==> src/rtl/fault_supervisor.sv <==
// Fault qualifier and gate-enable sequencer for the MPPT power stage.
// Raw faults must persist QUAL samples before they trip the gates. After a
// trip the block waits out a holdoff and retries automatically, up to
// MAX_RETRY times, then locks out until an explicit clear.
module fault_supervisor #(
    parameter int NCH       = 4,
    parameter int QUAL      = 3,
    parameter int HOLDOFF   = 200,
    parameter int HW        = 8,
    parameter int MAX_RETRY = 3,
    parameter int RW        = 2
) (
    input  logic           clk,
    input  logic           nrst,
    input  logic [NCH-1:0] fault_raw,
    input  logic           enable,
    input  logic           clear,
    output logic           gate_en,
    output logic [NCH-1:0] fault_latched,
    output logic           lockout,
    output logic [RW-1:0]  retry_cnt
);

    localparam int CW = 4;
    localparam logic [CW-1:0] QUAL_SAT  = CW'(QUAL);
    localparam logic [CW-1:0] QUAL_LAST = CW'(QUAL - 1);
    localparam logic [HW-1:0] HOLD_LOAD = HW'(HOLDOFF - 1);
    localparam logic [RW-1:0] RETRY_MAX = RW'(MAX_RETRY);

    typedef enum logic [1:0] {IDLE, RUN, HOLD, LOCK} state_t;

    state_t                   state_q, state_d;
    logic [NCH-1:0]           s_q;
    logic [NCH-1:0][CW-1:0]   cnt_q, cnt_d;
    logic [HW-1:0]            holdoff_q, holdoff_d;
    logic [RW-1:0]            retry_q, retry_d;
    logic [NCH-1:0]           latched_q, latched_d;
    logic                     gate_en_q, gate_en_d;
    logic                     lockout_q, lockout_d;
    logic [NCH-1:0]           qual;
    logic                     active;
    logic                     busy;

    // Per-channel run-length counters; qual fires once, on the sample that completes the run
    always_comb begin
        cnt_d  = cnt_q;
        qual   = '0;
        active = 1'b0;
        for (int i = 0; i < NCH; i++) begin
            if (s_q[i]) begin
                cnt_d[i] = (cnt_q[i] == QUAL_SAT) ? cnt_q[i] : cnt_q[i] + CW'(1);
            end else begin
                cnt_d[i] = '0;
            end
            qual[i] = s_q[i] && (cnt_q[i] == QUAL_LAST);
            if (cnt_q[i] != '0) begin
                active = 1'b1;
            end
        end
        busy = active || (qual != '0);
    end

    // Sequencer: qual beats clear, clear beats holdoff expiry, expiry beats enable
    always_comb begin
        state_d   = state_q;
        holdoff_d = holdoff_q;
        retry_d   = retry_q;
        latched_d = latched_q;
        case (state_q)
            IDLE: begin
                if (clear) begin
                    latched_d = '0;
                    retry_d   = '0;
                end else if (enable && (latched_q == '0) && (qual == '0)) begin
                    state_d = RUN;
                end
            end
            RUN: begin
                if (qual != '0) begin
                    state_d   = HOLD;
                    holdoff_d = HOLD_LOAD;
                end else begin
                    if (clear) begin
                        retry_d = '0;
                    end
                    if (!enable) begin
                        state_d = IDLE;
                    end
                end
            end
            HOLD: begin
                if (clear) begin
                    state_d   = IDLE;
                    latched_d = '0;
                    retry_d   = '0;
                end else if (holdoff_q == '0) begin
                    if (busy) begin
                        holdoff_d = HOLD_LOAD;
                    end else if (retry_q == RETRY_MAX) begin
                        state_d = LOCK;
                    end else begin
                        retry_d   = retry_q + RW'(1);
                        latched_d = '0;
                        state_d   = RUN;
                    end
                end else if (!enable) begin
                    state_d = IDLE;
                end else begin
                    holdoff_d = holdoff_q - HW'(1);
                end
            end
            LOCK: begin
                if (clear) begin
                    state_d   = IDLE;
                    latched_d = '0;
                    retry_d   = '0;
                end
            end
            default: state_d = IDLE;
        endcase
        latched_d = latched_d | qual;
        gate_en_d = (state_d == RUN);
        lockout_d = (state_d == LOCK);
    end

    // State, sampling and output registers, all cleared at once by reset
    always_ff @(posedge clk or negedge nrst) begin
        if (!nrst) begin
            state_q   <= IDLE;
            s_q       <= '0;
            cnt_q     <= '0;
            holdoff_q <= '0;
            retry_q   <= '0;
            latched_q <= '0;
            gate_en_q <= 1'b0;
            lockout_q <= 1'b0;
        end else begin
            state_q   <= state_d;
            s_q       <= fault_raw;
            cnt_q     <= cnt_d;
            holdoff_q <= holdoff_d;
            retry_q   <= retry_d;
            latched_q <= latched_d;
            gate_en_q <= gate_en_d;
            lockout_q <= lockout_d;
        end
    end

    assign gate_en       = gate_en_q;
    assign fault_latched = latched_q;
    assign lockout       = lockout_q;
    assign retry_cnt     = retry_q;

endmodule
==> config.mk <==
export PLATFORM = ihp-sg13g2
export DESIGN_NAME = fault_supervisor
export DESIGN_NICKNAME = d
export VERILOG_FILES = /design/src/rtl/fault_supervisor.sv
export SDC_FILE = /design/constraint.sdc
export NUM_CORES = 1
export LEC_CHECK = 0
export CORE_MARGIN = 20
export CORE_UTILIZATION = 49
export DETAILED_ROUTE_END_ITERATION = 12
export DONT_BUFFER_PORTS = 1
export GPL_TIMING_DRIVEN = 0
export PLACE_DENSITY_LB_ADDON = 0.3
export SYNTH_ARGS = -nofsm -noshare
export SYNTH_HDL_FRONTEND = slang
export SYNTH_SLANG_ARGS = --single-unit
==> constraint.sdc <==
create_clock -name clk -period 2.8 [get_ports clk]
set_input_delay 0.42 -clock clk [delete_from_list [all_inputs] [get_ports clk]]
set_output_delay 0.42 -clock clk [all_outputs]
set_load 0.05 [all_outputs]
==> ihp-sg13g2_excerpts/config.mk <==
# Some lines of ihp-sg13g2/config.mk
# The design's config.mk overrides what is set with ?=.
export DONT_USE_CELLS += \
sg13g2_lgcp_1 \
sg13g2_sighold \
sg13g2_slgcp_1 \
sg13g2_dfrbp_2
export MIN_ROUTING_LAYER    ?= Metal2
export MAX_ROUTING_LAYER    ?= Metal5
==> ihp-sg13g2_excerpts/tech.lef <==
# Some lines of ihp-sg13g2/lef/sg13g2_tech.lef
LAYER Metal1
  TYPE ROUTING ;
  DIRECTION HORIZONTAL ;
  PITCH 0.42 ;
  WIDTH 0.16 ;
END Metal1
LAYER Metal2
  TYPE ROUTING ;
  DIRECTION VERTICAL ;
  PITCH 0.48 ;
  WIDTH 0.20 ;
END Metal2
LAYER Metal3
  TYPE ROUTING ;
  DIRECTION HORIZONTAL ;
  PITCH 0.42 ;
  WIDTH 0.20 ;
END Metal3
LAYER Metal4
  TYPE ROUTING ;
  DIRECTION VERTICAL ;
  PITCH 0.48 ;
  WIDTH 0.20 ;
END Metal4
LAYER Metal5
  TYPE ROUTING ;
  DIRECTION HORIZONTAL ;
  PITCH 0.42 ;
  WIDTH 0.20 ;
END Metal5
# Some lines of ihp-sg13g2/lef/sg13g2_stdcell.lef
SITE CoreSite
  CLASS CORE ;
  SIZE 0.48 BY 3.78 ;
END CoreSite
==> ihp-sg13g2_excerpts/setRC.tcl <==
# Some lines of ihp-sg13g2/setRC.tcl
# kohm/um and pF/um, for estimates until the routed wires are extracted.
set_layer_rc -layer Metal2 -resistance 2.53519E-03 -capacitance 1.69121E-04
set_layer_rc -layer Metal3 -resistance 1.54329E-03 -capacitance 1.82832E-04
set_layer_rc -layer Metal4 -resistance 6.31424E-04 -capacitance 1.66454E-04
set_layer_rc -layer Metal5 -resistance 6.84051E-04 -capacitance 8.57431E-05
set_wire_rc -signal -resistance 2.07259E-03 -capacitance 1.73072E-04
set_wire_rc -clock -resistance 2.48603E-03 -capacitance 1.44812E-04
==> ihp-sg13g2_excerpts/cells.lib <==
/* An excerpt, not the whole library; the values are those that the flow read. Cells: for some kinds
   of gate, the type with the most total area after synthesis of run 1. It also covers part of the
   worst setup path after synthesis of run 1. Delay tables are given for some arcs of that path.
   Where several tables fit an arc's edges, the slowest sets its delay; tables that set no delay on
   this path are left out. Further tables are examples, with their first few index points only.
   Everything else is left out. */
/* ihp-sg13g2/lib/sg13g2_stdcell_typ_1p20V_25C.lib */
library (sg13g2_stdcell_typ_1p20V_25C) {
  delay_model : table_lookup;
  capacitive_load_unit (1,pf);
  leakage_power_unit : "1pW";
  time_unit : "1ns";
  voltage_unit : "1V";
  input_threshold_pct_fall : 50;
  input_threshold_pct_rise : 50;
  nom_temperature : 25;
  nom_voltage : 1.2;
  output_threshold_pct_fall : 50;
  output_threshold_pct_rise : 50;
  slew_lower_threshold_pct_fall : 20;
  slew_lower_threshold_pct_rise : 20;
  slew_upper_threshold_pct_fall : 80;
  slew_upper_threshold_pct_rise : 80;
  operating_conditions (sg13g2_stdcell_typ_1p20V_25C) {
    process : 1;
    temperature : 25;
    voltage : 1.2;
  }
  power_lut_template (POWER_7x7ds1) {
    variable_1 : input_transition_time;
    variable_2 : total_output_net_capacitance;
  }
  lu_table_template (TIMING_DELAY_7x7ds1) {
    variable_1 : input_net_transition;
    variable_2 : total_output_net_capacitance;
  }
  power_lut_template (passive_POWER_7x1ds1) {
    variable_1 : input_transition_time;
  }
  cell (sg13g2_dfrbpq_1) {
    area : 48.9888;
    cell_leakage_power : 510.516;
    pin (Q) {
      direction : "output";
      function : "IQ";
    }
    pin (CLK) {
      direction : "input";
      capacitance : 0.00276968;
      rise_capacitance : 0.00296935;
      fall_capacitance : 0.00253673;
      internal_power () {
        rise_power (passive_POWER_7x1ds1) {
          index_1 ("0.0186, 0.0966");
          values ( \
            "0.0110468, 0.0106605" \
          );
        }
      }
    }
    pin (D) {
      direction : "input";
      capacitance : 0.00141962;
      rise_capacitance : 0.00140953;
      fall_capacitance : 0.00142972;
    }
    pin (RESET_B) {
      direction : "input";
      capacitance : 0.00508666;
      rise_capacitance : 0.00509659;
      fall_capacitance : 0.00507838;
    }
    ff (IQ,IQN) {
      clear : "RESET_B'";
      clocked_on : "CLK";
      next_state : "D";
    }
  }
  cell (sg13g2_mux2_1) {
    area : 18.144;
    pin (X) {
      direction : "output";
      function : "(!S*A0)+(S*A1)";
      timing () {
        related_pin : "S";
        timing_sense : negative_unate;
        timing_type : combinational;
        when : "(A0 * !A1)";
        cell_fall (TIMING_DELAY_7x7ds1) {
          index_1 ("0.0186, 0.0966, 0.174, 0.3294, 0.6408, 1.263, 2.5074");
          index_2 ("0.001, 0.0234, 0.039, 0.0648, 0.108, 0.18, 0.3");
          values ( \
            "0.138607, 0.204684, 0.240811, 0.299048, 0.395457, 0.555442, 0.821987", \
            "0.171992, 0.237997, 0.274246, 0.332492, 0.428918, 0.58914, 0.855724", \
            "0.193266, 0.259153, 0.295551, 0.353757, 0.450214, 0.610351, 0.876965", \
            "0.223782, 0.289763, 0.326061, 0.384371, 0.480781, 0.640974, 0.90745", \
            "0.268417, 0.334422, 0.370815, 0.429111, 0.525507, 0.685743, 0.952196", \
            "0.330238, 0.396961, 0.433315, 0.491585, 0.588106, 0.748273, 1.01484", \
            "0.412935, 0.481315, 0.517845, 0.576458, 0.672935, 0.833431, 1.0999" \
          );
        }
      }
    }
    pin (A0) {
      direction : "input";
      capacitance : 0.00278055;
      rise_capacitance : 0.00282301;
      fall_capacitance : 0.00273808;
    }
    pin (A1) {
      direction : "input";
      capacitance : 0.00288461;
      rise_capacitance : 0.0029269;
      fall_capacitance : 0.00284232;
    }
    pin (S) {
      direction : "input";
      capacitance : 0.00505031;
      rise_capacitance : 0.00509659;
      fall_capacitance : 0.00500403;
    }
  }
  cell (sg13g2_nand2_1) {
    area : 7.2576;
    cell_leakage_power : 81.2456;
    pin (Y) {
      direction : "output";
      function : "!(A*B)";
    }
    pin (A) {
      direction : "input";
      capacitance : 0.00288593;
      rise_capacitance : 0.00292764;
      fall_capacitance : 0.00284422;
    }
    pin (B) {
      direction : "input";
      capacitance : 0.00297812;
      rise_capacitance : 0.00309603;
      fall_capacitance : 0.0028602;
    }
  }
  cell (sg13g2_nand4_1) {
    area : 10.8864;
    pin (Y) {
      direction : "output";
      function : "!(A*B*C*D)";
      timing () {
        related_pin : "C";
        timing_sense : negative_unate;
        timing_type : combinational;
        cell_fall (TIMING_DELAY_7x7ds1) {
          index_1 ("0.0186, 0.0966, 0.174, 0.3294, 0.6408, 1.263, 2.5074");
          index_2 ("0.001, 0.0234, 0.039, 0.0648, 0.108, 0.18, 0.3");
          values ( \
            "0.0791897, 0.257114, 0.379621, 0.581898, 0.920276, 1.48483, 2.42468", \
            "0.10484, 0.287102, 0.410026, 0.612881, 0.951772, 1.51633, 2.45636", \
            "0.122763, 0.31317, 0.436788, 0.639716, 0.978718, 1.5433, 2.48382", \
            "0.149237, 0.359991, 0.487556, 0.692292, 1.03187, 1.59691, 2.53813", \
            "0.184844, 0.43981, 0.57861, 0.793643, 1.13878, 1.70466, 2.64554", \
            "0.231357, 0.56474, 0.728882, 0.968928, 1.3381, 1.91894, 2.86522", \
            "0.305536, 0.750595, 0.96008, 1.24848, 1.67121, 2.30329, 3.28792" \
          );
        }
      }
    }
    pin (A) {
      direction : "input";
      capacitance : 0.00287103;
      rise_capacitance : 0.00290247;
      fall_capacitance : 0.00283958;
    }
    pin (B) {
      direction : "input";
      capacitance : 0.00301034;
      rise_capacitance : 0.00310698;
      fall_capacitance : 0.00291369;
    }
    pin (C) {
      direction : "input";
      capacitance : 0.00302907;
      rise_capacitance : 0.00313842;
      fall_capacitance : 0.00291972;
    }
    pin (D) {
      direction : "input";
      capacitance : 0.00299934;
      rise_capacitance : 0.00312127;
      fall_capacitance : 0.00287742;
    }
  }
  cell (sg13g2_nor4_2) {
    area : 21.7728;
    pin (Y) {
      direction : "output";
      function : "!(A+B+C+D)";
      timing () {
        related_pin : "A";
        timing_sense : negative_unate;
        timing_type : combinational;
        cell_rise (TIMING_DELAY_7x7ds1) {
          index_1 ("0.0186, 0.0966, 0.174, 0.3294, 0.6408, 1.263, 2.5074");
          index_2 ("0.001, 0.0468, 0.078, 0.1296, 0.216, 0.36, 0.6");
          values ( \
            "0.111204, 0.386114, 0.570494, 0.875226, 1.38517, 2.23498, 3.65122", \
            "0.13666, 0.41212, 0.597162, 0.9026, 1.41326, 2.26325, 3.67965", \
            "0.153314, 0.431654, 0.616906, 0.92241, 1.43355, 2.28362, 3.69974", \
            "0.175937, 0.465974, 0.651832, 0.95763, 1.47227, 2.31937, 3.73643", \
            "0.202236, 0.523651, 0.715443, 1.02435, 1.53574, 2.3867, 3.80406", \
            "0.226634, 0.61119, 0.819002, 1.14323, 1.66535, 2.51877, 3.93516", \
            "0.251214, 0.738489, 0.981652, 1.3404, 1.89618, 2.77534, 4.20275" \
          );
        }
      }
    }
    pin (A) {
      direction : "input";
      capacitance : 0.00575888;
      rise_capacitance : 0.00569235;
      fall_capacitance : 0.0058254;
    }
    pin (B) {
      direction : "input";
      capacitance : 0.00571716;
      rise_capacitance : 0.00569981;
      fall_capacitance : 0.0057345;
    }
    pin (C) {
      direction : "input";
      capacitance : 0.00567206;
      rise_capacitance : 0.00570015;
      fall_capacitance : 0.00564397;
    }
    pin (D) {
      direction : "input";
      capacitance : 0.00553397;
      rise_capacitance : 0.00571868;
      fall_capacitance : 0.00534926;
    }
  }
  cell (sg13g2_o21ai_1) {
    area : 9.072;
    cell_leakage_power : 126.64;
    pin (Y) {
      direction : "output";
      function : "!((A1+A2)*B1)";
      internal_power () {
        related_pin : "B1";
        rise_power (POWER_7x7ds1) {
          index_1 ("0.0186, 0.0966, 0.174");
          index_2 ("0.001, 0.0234");
          values ( \
            "0.00172614, 0.00224959", \
            "0.00156982, 0.00200902", \
            "0.00172095, 0.00186158" \
          );
        }
      }
    }
    pin (A1) {
      direction : "input";
      capacitance : 0.00337155;
      rise_capacitance : 0.00346418;
      fall_capacitance : 0.00327892;
    }
    pin (A2) {
      direction : "input";
      capacitance : 0.0033406;
      rise_capacitance : 0.00352754;
      fall_capacitance : 0.00315366;
    }
    pin (B1) {
      direction : "input";
      capacitance : 0.00320963;
      rise_capacitance : 0.00329962;
      fall_capacitance : 0.00311964;
    }
  }
}
# Word level (Yosys, flattened, before mapping)
# Cells that the tools add are included.
# Widths: inputs -> output; s select.
dict set report totals {
  reg_bits 38
  in_bits 8
  wordCells 105
}
dict set report op_classes {
  n_addsub 6
  n_eq_ne 26
  n_mux 41
  bitwise 1
  reduce_logical 20
}
# op count
set ops {}
lappend ops {{$mux 4} 13}
lappend ops {{$mux 8} 5}
lappend ops {{$eq 4x2->1 const B} 8}
lappend ops {{$mux 2} 15}
lappend ops {{$reduce_bool 4->1} 5}
lappend ops {{$add 4x1->4 const B} 4}
lappend ops {{$pmux 8 s2} 1}
lappend ops {{$ne 3x3->1 const B} 5}
lappend ops {{$ne 2x2->1 const B} 7}
lappend ops {{$eq 2x2->1 const B} 4}
lappend ops {{$logic_not 4->1} 2}
lappend ops {{$logic_not 8->1} 1}
lappend ops {{$pmux 2 s4} 1}
lappend ops {{$pmux 4 s2} 1}
lappend ops {{$sub 8x1->8 const B} 1}
lappend ops {{$logic_and 1x1->1} 6}
lappend ops {{$pmux 2 s3} 1}
lappend ops {{$reduce_and 5->1} 1}
lappend ops {{$eq 2x1->1 const B} 2}
lappend ops {{$mux 1} 4}
lappend ops {{$or 4x4->4} 1}
lappend ops {{$reduce_and 4->1} 1}
lappend ops {{$add 2x1->2 const B} 1}
lappend ops {{$logic_not 2->1} 1}
lappend ops {{other kinds (3)} 3}

# Logic depth before layout (Yosys ltp)
# Gate-level depths: netlist of run 1.
dict set report depth {
  depth_word 11
  ltp_mapped 5
  ltp_nobuf 5
}

# Worst setup path after synthesis of run 1
# No wires, ideal clock.
dict set report synth_timing {
  path_type {register to register}
  from {register holdoff_q[0]}
  to {register retry_q[0] (netlist: retry_cnt[0])}
  setup_time_ps 124
  arrival_time_ps 1205
  t_required_ps 2676
  slack_ps 1471
  stages_incl_launch_ff 6
  path_buffers 0
  cell_sequence {dfrbpq_1 > nor4_2 > nand4_1 > or4_1 > a21oi_1 > mux2_1}
}
dict set report synth_via {
  elab_chain_len 3
}
# element line_no
set synth_rtl {}
lappend synth_rtl {{start, declared} 35} ;# logic [HW-1:0] holdoff_q, holdoff_d;
lappend synth_rtl {{start signal, assigned} 141} ;# holdoff_q <= holdoff_d;
lappend synth_rtl {{$logic_not 8->1} 96} ;# end else if (holdoff_q == '0) begin
lappend synth_rtl {{$ne 3x3->1 (no line)} --}
lappend synth_rtl {{$reduce_and 4->1 (no line)} --}
lappend synth_rtl {{end signal, assigned} 142} ;# retry_q <= retry_d;
lappend synth_rtl {{end, declared} 36} ;# logic [RW-1:0] retry_q, retry_d;
# No other way between the ends.
# A chain may end at the register's enable or synchronous reset.

# Final worst setup path of run 1
dict set report layout_timing {
  from {register holdoff_q[0]}
  to {register holdoff_q[1]}
}
dict set report layout_via {
  elab_chain_len 5
  word_cells_on_any_way 9
  classes_between {add/sub: 1; eq/ne: 2; mux: 4; reduce/logical: 2}
}
# element line_no
set layout_rtl {}
lappend layout_rtl {{$sub 8x1->8} 109} ;# holdoff_d = holdoff_q - HW'(1);
lappend layout_rtl {{$mux 8} 106} ;# end else if (!enable) begin
lappend layout_rtl {{$mux 8} 96}
lappend layout_rtl {{$mux 8} 92} ;# if (clear) begin
lappend layout_rtl {{$pmux 8 s2} 69} ;# case (state_q)
# Several ways; a longest one is shown, not always the timed one. The select of a mux whose other input is x is not followed.

# Cells and area after synthesis of run 1, for the excerpt's cell types
# cell count total_area_um2
set synth_cell_usage {}
lappend synth_cell_usage {dfrbpq_1 38 1861.6}
lappend synth_cell_usage {o21ai_1 18 163.3}
lappend synth_cell_usage {nand2_1 21 152.4}
lappend synth_cell_usage {mux2_1 3 54.4}
lappend synth_cell_usage {nand4_1 5 54.4}
lappend synth_cell_usage {nor4_2 1 21.8}
lappend synth_cell_usage {{other types (22)} 124 1117.4}
lappend synth_cell_usage {{all cells} 210 3425.4}

# Cell delays on the worst setup path before layout of run 1
# No wires, ideal clock.
dict set report synth_path_start {
  path_type {register to register}
  launch_clk_at_ns 0.0000
}
# cell pins edges input_transition_ns fanout load_cap_pF cell_delay_ns
set synth_arcs {}
lappend synth_arcs {dfrbpq_1 {CLK to Q} {rise to fall} 0.0000 6 0.0204 0.1927}
lappend synth_arcs {nor4_2 {A to Y} {fall to rise} 0.0700 10 0.0320 0.3145}
lappend synth_arcs {nand4_1 {C to Y} {rise to fall} 0.3251 2 0.0053 0.1889}
lappend synth_arcs {or4_1 {B to X} {fall to fall} 0.1241 1 0.0030 0.2227}
lappend synth_arcs {a21oi_1 {A2 to Y} {fall to rise} 0.0432 2 0.0086 0.1091}
lappend synth_arcs {mux2_1 {S to X} {rise to fall} 0.1121 1 0.0014 0.1775}
dict set report synth_path_end {
  arrival_time_ns 1.2054
  t_required_ns 2.6760
  slack_ns 1.4706
}

==> impl_metrics.sql, run 1 <==
INSERT INTO impl_metrics (metric_group, metric, value, unit) VALUES
('clocking', 'clkLatencyLatePin', '0.22', 'ns'),
('floorplanning', 'floorplan.initialDensity', '52.0', '%'),
('timing', 'finalClockSkew', '0.00313', 'ns'),
('routing', 'drt_pass1_iterations', '4', ''),
('layout', 'layout-drive-gt1-share', '5.86', '%'),
('routing', 'drt_first_iter_violations', '68', ''),
('clocking', 'htree_num_levels', '3', ''),
('floorplanning', 'die-area', '0.0153', 'mm²'),
('routing', 'detailroute.via_count', '1471', ''),
('timing', 'setup_ws', '1.23', 'ns'),
('worst_setup_path', 'setup.worst_path.class', 'reg2reg', ''),
('run', 'timing.max_cap.violations', '0', ''),
('logic_synthesis', 'synth-xor-area-share', '1.70', '%'),
('timing', 'finalMaxSlewViolations', '0', ''),
('global_routing', 'antenna_violations_before_repair', '0', ''),
('power', 'leakage', '205', 'nW'),
('placement', 'place.port_buffers', '0', ''),
('placement', 'numPlacedInstances', '211', ''),
('routing', 'routedLengthmetal2', '2550', 'µm'),
('global_routing', 'globalRouteOverflowTotal', '0', ''),
('routing', 'maxUsedRoutingLayer', 'Metal5', ''),
('timing', 'finalSetupViolations', '0', ''),
('logic_synthesis', 'synthesized_area_per_cell', '16.3', 'µm²'),
('routing', 'routed_wirelength', '4990', 'µm'),
('logic_synthesis', 'yosysWarningCount', '1', ''),
('timing', 'period_needed', '1.57', 'ns'),
('floorplanning', 'chip_height', '124', 'µm'),
('routing', 'metal4WireLength', '82', 'µm'),
('placement', 'place_ws', '1.25', 'ns'),
('global_routing', 'first_global_vias', '1458', ''),
('global_routing', 'grt_max_degree', '39', ''),
('power', 'internal_power_summed_over_all_cells', '0.000950', 'W'),
('routing', 'routedWlPerCell', '22.5', 'µm'),
('timing', 'rsz0062_at_grt', 'false', ''),
('clocking', 'longest_clk_path_bufs', '2', ''),
('power', 'sequentialPowerShare', '72.7', '%'),
('clocking', 'cts_resized', '0', ''),
('placement', 'place_hpwl', '3590', 'µm'),
('timing', 'timing.slew.headroom', '83.0', '%'),
('logic_synthesis', 'post_synth_num_cell_types', '28', ''),
('routing', 'routed-wl-metal3', '2340', 'µm'),
('clocking', 'clock_transition_at_the_register_clock_pins_on_the_worst_setup_and_hold_paths_after_cts', '0.04', 'ns'),
('routing', 'post_drt_via_cell_ratio', '6.63', ''),
('timing', 'timing.setup.tns', '0', 'ns'),
('routing', 'detail-route-antenna-nets', '0', ''),
('clocking', 'cts_sinks', '38', ''),
('worst_hold_path', 'hold_path.class', 'in2reg', ''),
('layout', 'stdcell_count', '222', ''),
('power', 'pwr-share-comb', '7.1', '%'),
('power', 'peakVddDrop', '3630', 'µV'),
('floorplanning', 'fp-row-count', '21', ''),
('floorplanning', 'die_w', '124', 'µm'),
('clocking', 'holdBufCountCts', '0', ''),
('run_status', 'outcome', 'finished, final reports clean', ''),
('worst_setup_path', 'cp_data_arrival_time', '1.65', 'ns'),
('routing', 'post_route_drc', '0', ''),
('layout', 'syn2layout_area_growth', '4.34', '%'),
('logic_synthesis', 'post_synthesis_share_of_cell_area_spent_on_and_or_nand_and_nor_gates', '25.2', '%'),
('power', 'power.density_cell_area', '327', 'mW/mm²'),
('logic_synthesis', 'syn-cell-area', '0.00343', 'mm²'),
('clocking', 'postCtsSetupRepairBufs', '0', ''),
('floorplanning', 'tapcell.inserted', '0', ''),
('timing', 'worst-slew-pin-transition', '0.426', 'ns'),
('clocking', 'cts_made_buffers', '9', ''),
('worst_setup_path', 'path_max_fanout', '8', ''),
('timing', 'final_min_period_over_clock_period', '56.2', '%'),
('layout', 'antenna-diode-count', '0', ''),
('logic_synthesis', 'synth_seq_cells', '38', ''),
('power', 'power', '0.00117', 'W'),
('worst_setup_path', 'worst_setup_path_end_kind', 'flop', ''),
('clocking', 'cts_tree', 'built', '');
through the flow:
| step | hold WS (ns) | utilization (%) | cell area [µm²] |
|---|---|---|---|
| 5_1_grt | 0.189 | 54.2 | 3570 |
| 4_1_cts | 0.210 | 54.2 | 3570 |
| 2_1_floorplan | 0.265 | - | 3430 |
| 3_3_place_gp | 0.274 | 52.0 | 3430 |
| 3_5_place_dp | 0.276 | 52.1 | 3430 |
| 6_report | 0.223 | 54.2 | 3570 |
registers in the layout (all words and copies together), names as in the netlist:
register / flops
gate_en: 1
state_q: 2
holdoff_q: 8
fault_latched: 4
cnt_q: 16
s_q: 4
lockout: 1
retry_cnt: 2
area by class of cell:
class / count / area [µm²]
clock buffers: 9 / 131
clock inverters: 2 / 10.9
fillers: 359 / 3020
inverters: 23 / 125
multi-input cells: 149 / 1440
flip-flops and latches: 38 / 1860
repair buffers: 1 / 7.26
power groups by stage:
stage / combinational (W) / clock, W / sequential [W]
6_report: 0.0000826 / 0.000237 / 0.000850
4_1_cts: 0.0000817 / 0.000245 / 0.000850
2_1_floorplan: 0.0000685 / 0 / 0.000846
5_1_grt: 0.0000963 / 0.000263 / 0.000855
3_3_place_gp: 0.0000797 / 0 / 0.000857
3_5_place_dp: 0.0000812 / 0 / 0.000858
worst max-delay path, cell delays in order (launching register included):
cell             delay, ns
sg13g2_dfrbpq_1       0.23
sg13g2_nor4_2         0.20
sg13g2_buf_1          0.20
sg13g2_nand2_2        0.07
sg13g2_a221oi_1       0.40
sg13g2_nor2_2         0.17
sg13g2_a221oi_1       0.17
layer usage:
metal / global-route usage (%) / vias to the layer above
Metal1: - / 787
Metal5: 0 / -
Metal4: 0 / 2
Metal2: 12.1 / 663
Metal3: 7.99 / 19
cells by family (layout without fill, tap and decap cells):
family,after synthesis,count (layout)
and+or+nand+nor,96,96
DFF,38,38
muxes,3,3
buffers and inverters,23,35
xor gates and xnor gates,4,4
AOI/OAI and AO/OA,46,46
synth_stat cells:
master / number / area share, %
sg13g2_xor2_1: 2 / 0.85
sg13g2_dfrbpq_1: 38 / 54
sg13g2_or2_1: 3 / 0.79
sg13g2_a21o_1: 2 / 0.74
sg13g2_and3_1: 3 / 1.1
sg13g2_nor4_1: 3 / 0.95
sg13g2_or3_1: 1 / 0.37
sg13g2_and2_1: 12 / 3.2
sg13g2_nand3_1: 6 / 1.6
sg13g2_or2_2: 1 / 0.32
sg13g2_a221oi_1: 5 / 2.1
sg13g2_nand4_1: 5 / 1.6
sg13g2_or4_1: 1 / 0.42
sg13g2_nor3_1: 8 / 2.1
sg13g2_nor2_2: 1 / 0.32
sg13g2_mux2_1: 3 / 1.6
sg13g2_o21ai_1: 18 / 4.8
sg13g2_and4_1: 2 / 0.85
sg13g2_nor2_1: 18 / 3.8
sg13g2_xnor2_1: 2 / 0.85
sg13g2_nor4_2: 1 / 0.64
sg13g2_nand2_2: 1 / 0.32
sg13g2_a22oi_1: 6 / 1.9
sg13g2_nor2b_1: 4 / 1.1
sg13g2_nand2b_1: 5 / 1.3
sg13g2_nand2_1: 21 / 4.4
sg13g2_a21oi_1: 15 / 4.0
sg13g2_inv_1: 23 / 3.7
path summary, 6_finish.rpt:
path | from | endpoint | slack (ns) | cells past startpoint
worst max-delay path | holdoff_q[0] | holdoff_q[1] | 1.23 | 6
worst min-delay path | fault_raw[3] | s_q[3] | 0.22 | 0
worst max register to register | holdoff_q[0] | holdoff_q[1] | 1.23 | 6
worst min register to register | s_q[3] | cnt_q[13] | 0.29 | 2
max in group asynchronous | nrst | cnt_q[15] | 2.48 | 0
min in group asynchronous | nrst | holdoff_q[5] | 0.30 | 0
cell usage in the layout, fill, tap and decap left out, drive strengths merged:
cell / n
a21o: 2
a21oi: 15
a221oi: 5
a22oi: 6
and2: 12
and3: 3
and4: 2
buf: 10
dfrbpq: 38
inv: 25
mux2: 3
nand2: 22
nand2b: 5
nand3: 6
nand4: 5
nor2: 19
nor2b: 4
nor3: 8
nor4: 4
o21ai: 18
or2: 4
or3: 1
or4: 1
xnor2: 2
xor2: 2
Note: power is estimated with default switching activity, not from simulation.
==> inputs of run 2 (changes only) <==
- clock period: 2.8 -> 1.4 ns (I/O delays scaled with it)
==> run 2 against run 1 <==
Non-clock buffer count is 8 higher; design area grew 3.9%; sequential share of layout area fell by 2.0 points; routed wire length increased by 1.6%; setup slack worse by 1.1 ns.
==> impl_metrics.sql, run 2 (same netlist as run 1, synthesis figures left out) <==
INSERT INTO impl_metrics (metric_group, metric, value, unit) VALUES
('global_routing', 'grtUsageTotal', '5.01', '%'),
('worst_setup_path', 'crit_required', '1.50', 'ns'),
('clocking', 'longest_clk_path_bufs', '2', ''),
('power', 'leakage', '198', 'nW'),
('routing', 'post_drt_via_cell_ratio', '6.56', ''),
('timing', 'maxClockFrequency', '766', 'MHz'),
('floorplanning', 'tapcell.inserted', '0', ''),
('routing', 'drt_first_iter_violations', '74', ''),
('clocking', 'htree_num_levels', '3', ''),
('clocking', 'root_buffer', 'sg13g2_buf_4', ''),
('layout', 'syn2layout_area_growth', '8.42', '%'),
('clocking', 'cts_made_buffers', '9', ''),
('worst_setup_path', 'worst_setup_path_end_kind', 'flop', ''),
('layout', 'biggestRegsByFlops', 'cnt_q: 16 flops, holdoff_q: 8 flops', ''),
('placement', 'detailed_place.area', '0.00343', 'mm²'),
('timing', 'hold_violations', '0', ''),
('worst_setup_path', 'crit_path_max_incr_delay', '0.23', 'ns'),
('run', 'timing.max_cap.violations', '0', ''),
('global_routing', 'globalRouteOverflowTotal', '0', ''),
('routing', 'routed_wirelength', '5070', 'µm'),
('run_status', 'outcome', 'finished, final reports clean', ''),
('timing', 'period_needed', '1.31', 'ns'),
('floorplanning', 'floorplan.initialDensity', '52.0', '%'),
('clocking', 'clkLatencyLatePin', '0.22', 'ns'),
('layout', 'stdcell_area', '0.00371', 'mm²'),
('timing', 'timing.slew.headroom', '88.3', '%'),
('global_routing', 'grt_max_degree', '39', ''),
('worst_setup_path', 'setup.worst_path.class', 'reg2reg', ''),
('worst_setup_path', 'crit_path_top_delay_cell', 'sg13g2_a22oi_1', ''),
('clocking', 'cts_sinks', '38', ''),
('routing', 'post_route_drc', '0', ''),
('layout', 'number_of_flip_flops_in_the_largest_register', '16', ''),
('floorplanning', 'die-area', '0.0153', 'mm²'),
('timing', 'finalMaxSlewViolations', '0', ''),
('worst_setup_path', 'cp_data_arrival_time', '1.41', 'ns'),
('clocking', 'clock_transition_at_the_register_clock_pins_on_the_worst_setup_and_hold_paths_after_cts', '0.04', 'ns'),
('layout', 'layout.core_utilization', '56.3', '%'),
('layout', 'final.fill_count', '353', ''),
('worst_setup_path', 'cp_cell_instances', 'nor4_2, buf_2, and4_1, nand4_1, a22oi_1, o21ai_1', ''),
('layout', 'largest_reg_by_ff_count', 'cnt_q', ''),
('routing', 'drt_pass1_iterations', '4', ''),
('floorplanning', 'fp-row-count', '21', ''),
('timing', 'fanout_violations', '0', ''),
('routing', 'detail-route-antenna-nets', '0', ''),
('clocking', 'cts_tree', 'built', ''),
('layout', 'antenna-diode-count', '0', ''),
('global_routing', 'grt_pass1_wl', '8580', 'µm'),
('power', 'power', '0.00235', 'W'),
('timing', 'worst-slew-pin-transition', '0.294', 'ns'),
('routing', 'routedWlPerCell', '22.0', 'µm'),
('placement', 'place_hpwl', '3590', 'µm'),
('floorplanning', 'core_area', '0.00659', 'mm²'),
('layout', 'most-common-layout-cells', 'sg13g2_dfrbpq_1 (38), sg13g2_inv_1 (25), sg13g2_nand2_1 (21)', ''),
('layout', 'layout-drive-gt1-share', '8.70', '%'),
('layout', 'layout_commonest_cell', 'sg13g2_dfrbpq_1', ''),
('floorplanning', 'chip_height', '124', 'µm'),
('placement', 'gp_congestion', '0.500', ''),
('floorplanning', 'boundaryPins', '16', ''),
('timing', 'rsz0062_at_grt', 'false', ''),
('layout', 'final_nets', '238', ''),
('worst_setup_path', 'path_max_fanout', '5', ''),
('worst_setup_path', 'critical_path.startpoint_type', 'flop', ''),
('power', 'power.density_cell_area', '632', 'mW/mm²'),
('timing', 'final_min_period_over_clock_period', '93.3', '%'),
('global_routing', 'antenna_violations_before_repair', '0', ''),
('worst_hold_path', 'hold_path.class', 'in2async', ''),
('timing', 'finalClockSkew', '0.00225', 'ns'),
('floorplanning', 'die_w', '124', 'µm'),
('routing', 'detailroute.via_count', '1508', ''),
('timing', 'finalSetupViolations', '0', ''),
('power', 'peakVddDrop', '6180', 'µV'),
('global_routing', 'first_global_vias', '1482', ''),
('placement', 'place.port_buffers', '0', '');
==> run 2: changes by cell type in the layout (fill, tap and decap cells not counted) <==
| cell | previous run | this run |
|---|---|---|
| sg13g2_a21oi_1 | 15 | 13 |
| sg13g2_a21oi_2 | 0 | 2 |
| sg13g2_buf_1 | 1 | 4 |
| sg13g2_buf_2 | 0 | 1 |
| sg13g2_dlygate4sd3_1 | 0 | 4 |
| sg13g2_nor3_1 | 8 | 5 |
| sg13g2_nor3_2 | 0 | 3 |
| sg13g2_nor4_1 | 3 | 2 |
| sg13g2_nor4_2 | 1 | 2 |
==> run 2: per-stage QoR <==
stage,hold slack (ns),worst slack [ns],TNS (ns),instances
CTS,0.00303,0.0142,0,226
global placement,0.242,-0.158,-1.11,210
global route,0.0728,0.00220,0,230
floorplan,0.242,0.0706,0,210
detailed placement,0.242,-0.146,-0.666,211
finish,0.0884,0.0943,0,230
==> run 2: routing by layer <==
metal | track usage, % | wire (µm) | vias to the layer above
Metal2 | 12.5 | 2620 | 685
Metal1 | - | - | 805
Metal3 | 8.09 | 2370 | 18
Metal4 | 0 | 77 | 0
Metal5 | 0 | 0 | -
==> run 2: layout make-up <==
| type | instances | area (µm²) | share of cell area, % |
|---|---|---|---|
| clock buffers | 9 | 131 | 3.52 |
| clock inverters | 2 | 10.9 | 0.293 |
| inverters | 23 | 125 | 3.37 |
| multi-input cells | 149 | 1480 | 39.9 |
| flip-flops and latches | 38 | 1860 | 50.1 |
| repair buffers | 9 | 103 | 2.78 |
==> run 2: worst paths after layout <==
check,slack [ns],end,start,cells past startpoint
min in group clk,0.13,holdoff_q[4],enable,2
hold reg to reg,0.29,cnt_q[13],s_q[3],2
max in group asynchronous,1.29,cnt_q[14],nrst,0
hold / removal,0.09,holdoff_q[5],nrst,0
setup reg to reg,0.09,fault_latched[3],holdoff_q[1],6
setup / recovery,0.09,fault_latched[3],holdoff_q[1],6
==> run 2: where the power goes <==
group / internal (W) / switching (W)
Clock: 0.000239 / 0.000233
Sequential: 0.00159 / 0.000110
Combinational: 0.0000767 / 0.0000975
==> run 2: critical path: cells and delay by family (launching register included) <==
kind / cells / cell delay, ns
simple gates: 3 / 0.51
buf+inv: 1 / 0.14
compound gates: 2 / 0.32
flops: 1 / 0.22
==> run 2: repair_timing <==
action | 4_1_cts | 5_1_grt
endpoints found under the setup margin | 12 | 16
gates resized for setup | 2 | 5
hold endpoints to repair | 1 | 3
hold buffers | 1 | 3
pin swaps | 1 | 2
setup buffers | 3 | 1
cloned | 0 | 0
==> inputs of run 3 (changes only) <==
- ABC_AREA: not set -> 1
==> run 3 against run 2 <==
Register-to-register slack worse by 0.04 ns; non-clock buffer count rose by 9; sequential share of layout area is 0.22 points higher; area after synthesis down 2.2%; power up 8.1%; global-route usage is 0.43 points lower; first-iteration DRC count shrank 8.1%; clock skew up 0.0049 ns; setup slack got worse by 0.042 ns; via count fell by 5.2%; largest cell class unchanged.
==> impl_metrics.sql, run 3 <==
INSERT INTO impl_metrics (metric_group, metric, value, unit) VALUES
('run_status', 'outcome', 'finished, final reports clean', ''),
('global_routing', 'grtUsageTotal', '4.58', '%'),
('power', 'power', '0.00254', 'W'),
('power', 'peakVddDrop', '5510', 'µV'),
('logic_synthesis', 'yosysWarningCount', '1', ''),
('clocking', 'clkLatencyLatePin', '0.23', 'ns'),
('run', 'timing.max_cap.violations', '0', ''),
('logic_synthesis', 'synth_top_cell_by_area', 'sg13g2_dfrbpq_1', ''),
('layout', 'stdcell_area', '0.00371', 'mm²'),
('placement', 'place.port_buffers', '0', ''),
('logic_synthesis', 'synth.yosys.seq_area_share', '55.6', '%'),
('layout', 'largest_reg_by_ff_count', 'cnt_q', ''),
('placement', 'place_hpwl', '3380', 'µm'),
('global_routing', 'first_global_vias', '1360', ''),
('worst_setup_path', 'critical_path.startpoint_type', 'flop', ''),
('logic_synthesis', 'syn_inst_count', '223', ''),
('routing', 'post_route_drc', '0', ''),
('worst_setup_path', 'path_max_fanout', '4', ''),
('global_routing', 'antenna_violations_before_repair', '0', ''),
('logic_synthesis', 'synth_seq_cells', '38', ''),
('layout', 'most-common-layout-cells', 'sg13g2_inv_1 (36), sg13g2_nand2_1 (36), sg13g2_dfrbpq_1 (36)', ''),
('layout', 'final.fill_count', '354', ''),
('timing', 'fanout_violations', '0', ''),
('clocking', 'cts_made_buffers', '9', ''),
('timing', 'period_needed', '1.35', 'ns'),
('clocking', 'root_buffer', 'sg13g2_buf_4', ''),
('worst_setup_path', 'timing.reg2reg.setup_slack', '0.05', 'ns'),
('worst_setup_path', 'worstSetupStartpoint', 'holdoff_q[0]', ''),
('timing', 'finalClockSkew', '0.00712', 'ns'),
('routing', 'routedLengthmetal2', '2900', 'µm'),
('floorplanning', 'fp-row-count', '21', ''),
('timing', 'finalSetupViolations', '0', ''),
('floorplanning', 'die_w', '123', 'µm'),
('logic_synthesis', 'synthesized_area_per_cell', '15.0', 'µm²'),
('timing', 'worst-slew-pin-transition', '0.300', 'ns'),
('routing', 'routed-wl-metal3', '1930', 'µm'),
('worst_setup_path', 'worst-r2r-cell-count', '10', ''),
('floorplanning', 'boundaryPins', '16', ''),
('floorplanning', 'die-area', '0.0150', 'mm²'),
('clocking', 'clock_transition_at_the_register_clock_pins_on_the_worst_setup_and_hold_paths_after_cts', '0.04', 'ns'),
('clocking', 'htree_num_levels', '3', ''),
('timing', 'maxClockFrequency', '742', 'MHz'),
('worst_hold_path', 'hold_path.class', 'in2async', ''),
('floorplanning', 'chip_height', '123', 'µm'),
('worst_setup_path', 'cp_data_arrival_time', '1.46', 'ns'),
('timing', 'rsz0062_at_grt', 'true', ''),
('layout', 'layout-drive-gt1-share', '13.5', '%'),
('power', 'leakage', '193', 'nW'),
('routing', 'routedWlPerCell', '19.5', 'µm'),
('clocking', 'cts_sinks', '38', ''),
('worst_setup_path', 'worstReg2RegEnd', 'fault_latched[2]', ''),
('logic_synthesis', 'post_synth_num_cell_types', '20', ''),
('routing', 'post_drt_via_cell_ratio', '5.70', ''),
('power', 'power.density_cell_area', '685', 'mW/mm²'),
('logic_synthesis', 'yosys-top-cells-area', 'sg13g2_dfrbpq_1 (56%), sg13g2_nand2_1 (9.8%), sg13g2_nor2_1 (6.7%), sg13g2_inv_1 (5.5%), sg13g2_o21ai_1 (4.3%)', ''),
('placement', 'gp_congestion', '0.489', ''),
('routing', 'routed_wirelength', '4900', 'µm'),
('logic_synthesis', 'syn-cell-area', '0.00335', 'mm²'),
('worst_setup_path', 'crit_required', '1.51', 'ns'),
('clocking', 'longest_clk_path_bufs', '2', ''),
('worst_setup_path', 'setup.worst_path.class', 'reg2reg', ''),
('worst_setup_path', 'worst_setup_path_endpoint', 'fault_latched[2]', ''),
('layout', 'number_of_flip_flops_in_the_largest_register', '16', ''),
('clocking', 'cts_tree', 'built', ''),
('timing', 'final_min_period_over_clock_period', '96.3', '%'),
('layout', 'antenna-diode-count', '0', ''),
('routing', 'drt_pass1_iterations', '4', ''),
('layout', 'syn2layout_area_growth', '10.6', '%'),
('timing', 'timing.slew.headroom', '88.1', '%'),
('placement', 'detailed_place.area', '0.00336', 'mm²'),
('floorplanning', 'core_area', '0.00652', 'mm²'),
('layout', 'biggestRegsByFlops', 'cnt_q: 16 flops, holdoff_q: 8 flops', ''),
('logic_synthesis', 'yosys.cell_count.top_type', 'sg13g2_nand2_1', ''),
('floorplanning', 'floorplan.initialDensity', '51.4', '%'),
('layout', 'final_nets', '259', ''),
('logic_synthesis', 'synth_common_cells', 'sg13g2_nand2_1 (45), sg13g2_dfrbpq_1 (38), sg13g2_inv_1 (34), sg13g2_nor2_1 (31), sg13g2_o21ai_1 (16)', ''),
('floorplanning', 'tapcell.inserted', '0', ''),
('timing', 'finalMaxSlewViolations', '0', ''),
('routing', 'detail-route-antenna-nets', '0', ''),
('routing', 'metal4WireLength', '72', 'µm'),
('logic_synthesis', 'most_used_flip_flop_cell_after_synthesis', 'sg13g2_dfrbpq_1', ''),
('logic_synthesis', 'syn-num-nets', '231', ''),
('timing', 'hold_violations', '0', ''),
('routing', 'drt_first_iter_violations', '68', ''),
('logic_synthesis', 'synth.top_cell.area_share', '55.6', '%'),
('worst_setup_path', 'worst_setup_path_end_kind', 'flop', ''),
('worst_setup_path', 'timing.rr.start', 'holdoff_q[0]', ''),
('global_routing', 'globalRouteOverflowTotal', '0', ''),
('routing', 'detailroute.via_count', '1430', ''),
('global_routing', 'grt_pass1_wl', '7790', 'µm'),
('global_routing', 'grt_max_degree', '39', '');
## run 3: cell types whose count changed after synthesis, sizes merged, moves of 3 or more
cell | previous run | this run
a21oi | 15 | 9
or2 | 4 | 0
a22oi | 6 | 0
nor3 | 8 | 15
nand2 | 22 | 47
nor2 | 19 | 32
inv | 23 | 34
nand4 | 5 | 1
mux2 | 3 | 0
a221oi | 5 | 0
nand2b | 5 | 8
and2 | 12 | 3
## run 3: through the flow
stage          setup WS [ns]  utilization, %  instances  hold slack [ns]  TNS (ns)
5_1_grt              -0.0726            56.9        251           0.0688    -0.659
3_3_place_gp         -0.0514            51.4        223            0.242    -0.305
3_5_place_dp          -0.196            51.5        224            0.242     -1.19
6_report              0.0524            56.9        251           0.0820         0
2_1_floorplan          0.187               -        223            0.242         0
4_1_cts               0.0255            54.1        238          0.00521         0
## run 3: worst min path at each step
stage	from	end	slack, ns	cells after the start
global route	nrst	cnt_q[8]	0.07	0
floorplan	fault_raw[0]	s_q[0]	0.24	0
global placement	fault_raw[2]	s_q[2]	0.24	0
CTS	fault_raw[3]	s_q[3]	0.005	0
detailed placement	fault_raw[0]	s_q[0]	0.24	0
finish	nrst	holdoff_q[1]	0.08	0
## run 3: cell type report
class	count	area (µm²)	area share, %
Sequential cell	38	1870	50.3
Buffer	1	23.6	0.637
Multi-Input combinational cell	150	1320	35.6
Clock inverter	2	10.9	0.294
Timing Repair Buffer	17	171	4.60
Inverter	34	185	5.00
Clock buffer	9	131	3.53
## run 3: where the power goes
group	total, W	internal, W	switching [W]
clock network	0.000475	0.000239	0.000236
logic	0.000265	0.000125	0.000140
registers	0.00180	0.00168	0.000116
## run 3: logic make-up after synthesis
family,after synthesis,share of synthesized area (%)
buf+inv,35,6.23
compound gates,28,7.91
simple gates,122,30.3
flops,38,55.6
## run 3: critical path: stages (launching register included)
cell and delay [ns]:
sg13g2_dfrbpq_2 0.20, sg13g2_nor2_2 0.07, sg13g2_nand4_1 0.17, sg13g2_nor3_2 0.15
sg13g2_nand3_1 0.12, sg13g2_buf_2 0.12, sg13g2_o21ai_1 0.10, sg13g2_buf_2 0.12
sg13g2_nand2_2 0.09, sg13g2_nand2_1 0.06, sg13g2_nand2b_2 0.04
## run 3: what timing repair did
action	in CTS	in global routing
pin swaps	1	5
hold endpoints to repair	0	4
hold buffers	0	4
gates resized for setup	2	14
cloned	0	0
setup buffers	3	10
endpoints found under the setup margin	12	14
## run 3: per-layer routing
layer | track usage [%] | share of wire (%) | vias to the layer above
Metal5 | 0 | 0 | -
Metal4 | 0 | 1.5 | 0
Metal3 | 7.06 | 39 | 24
Metal2 | 11.9 | 59 | 605
Metal1 | - | - | 801
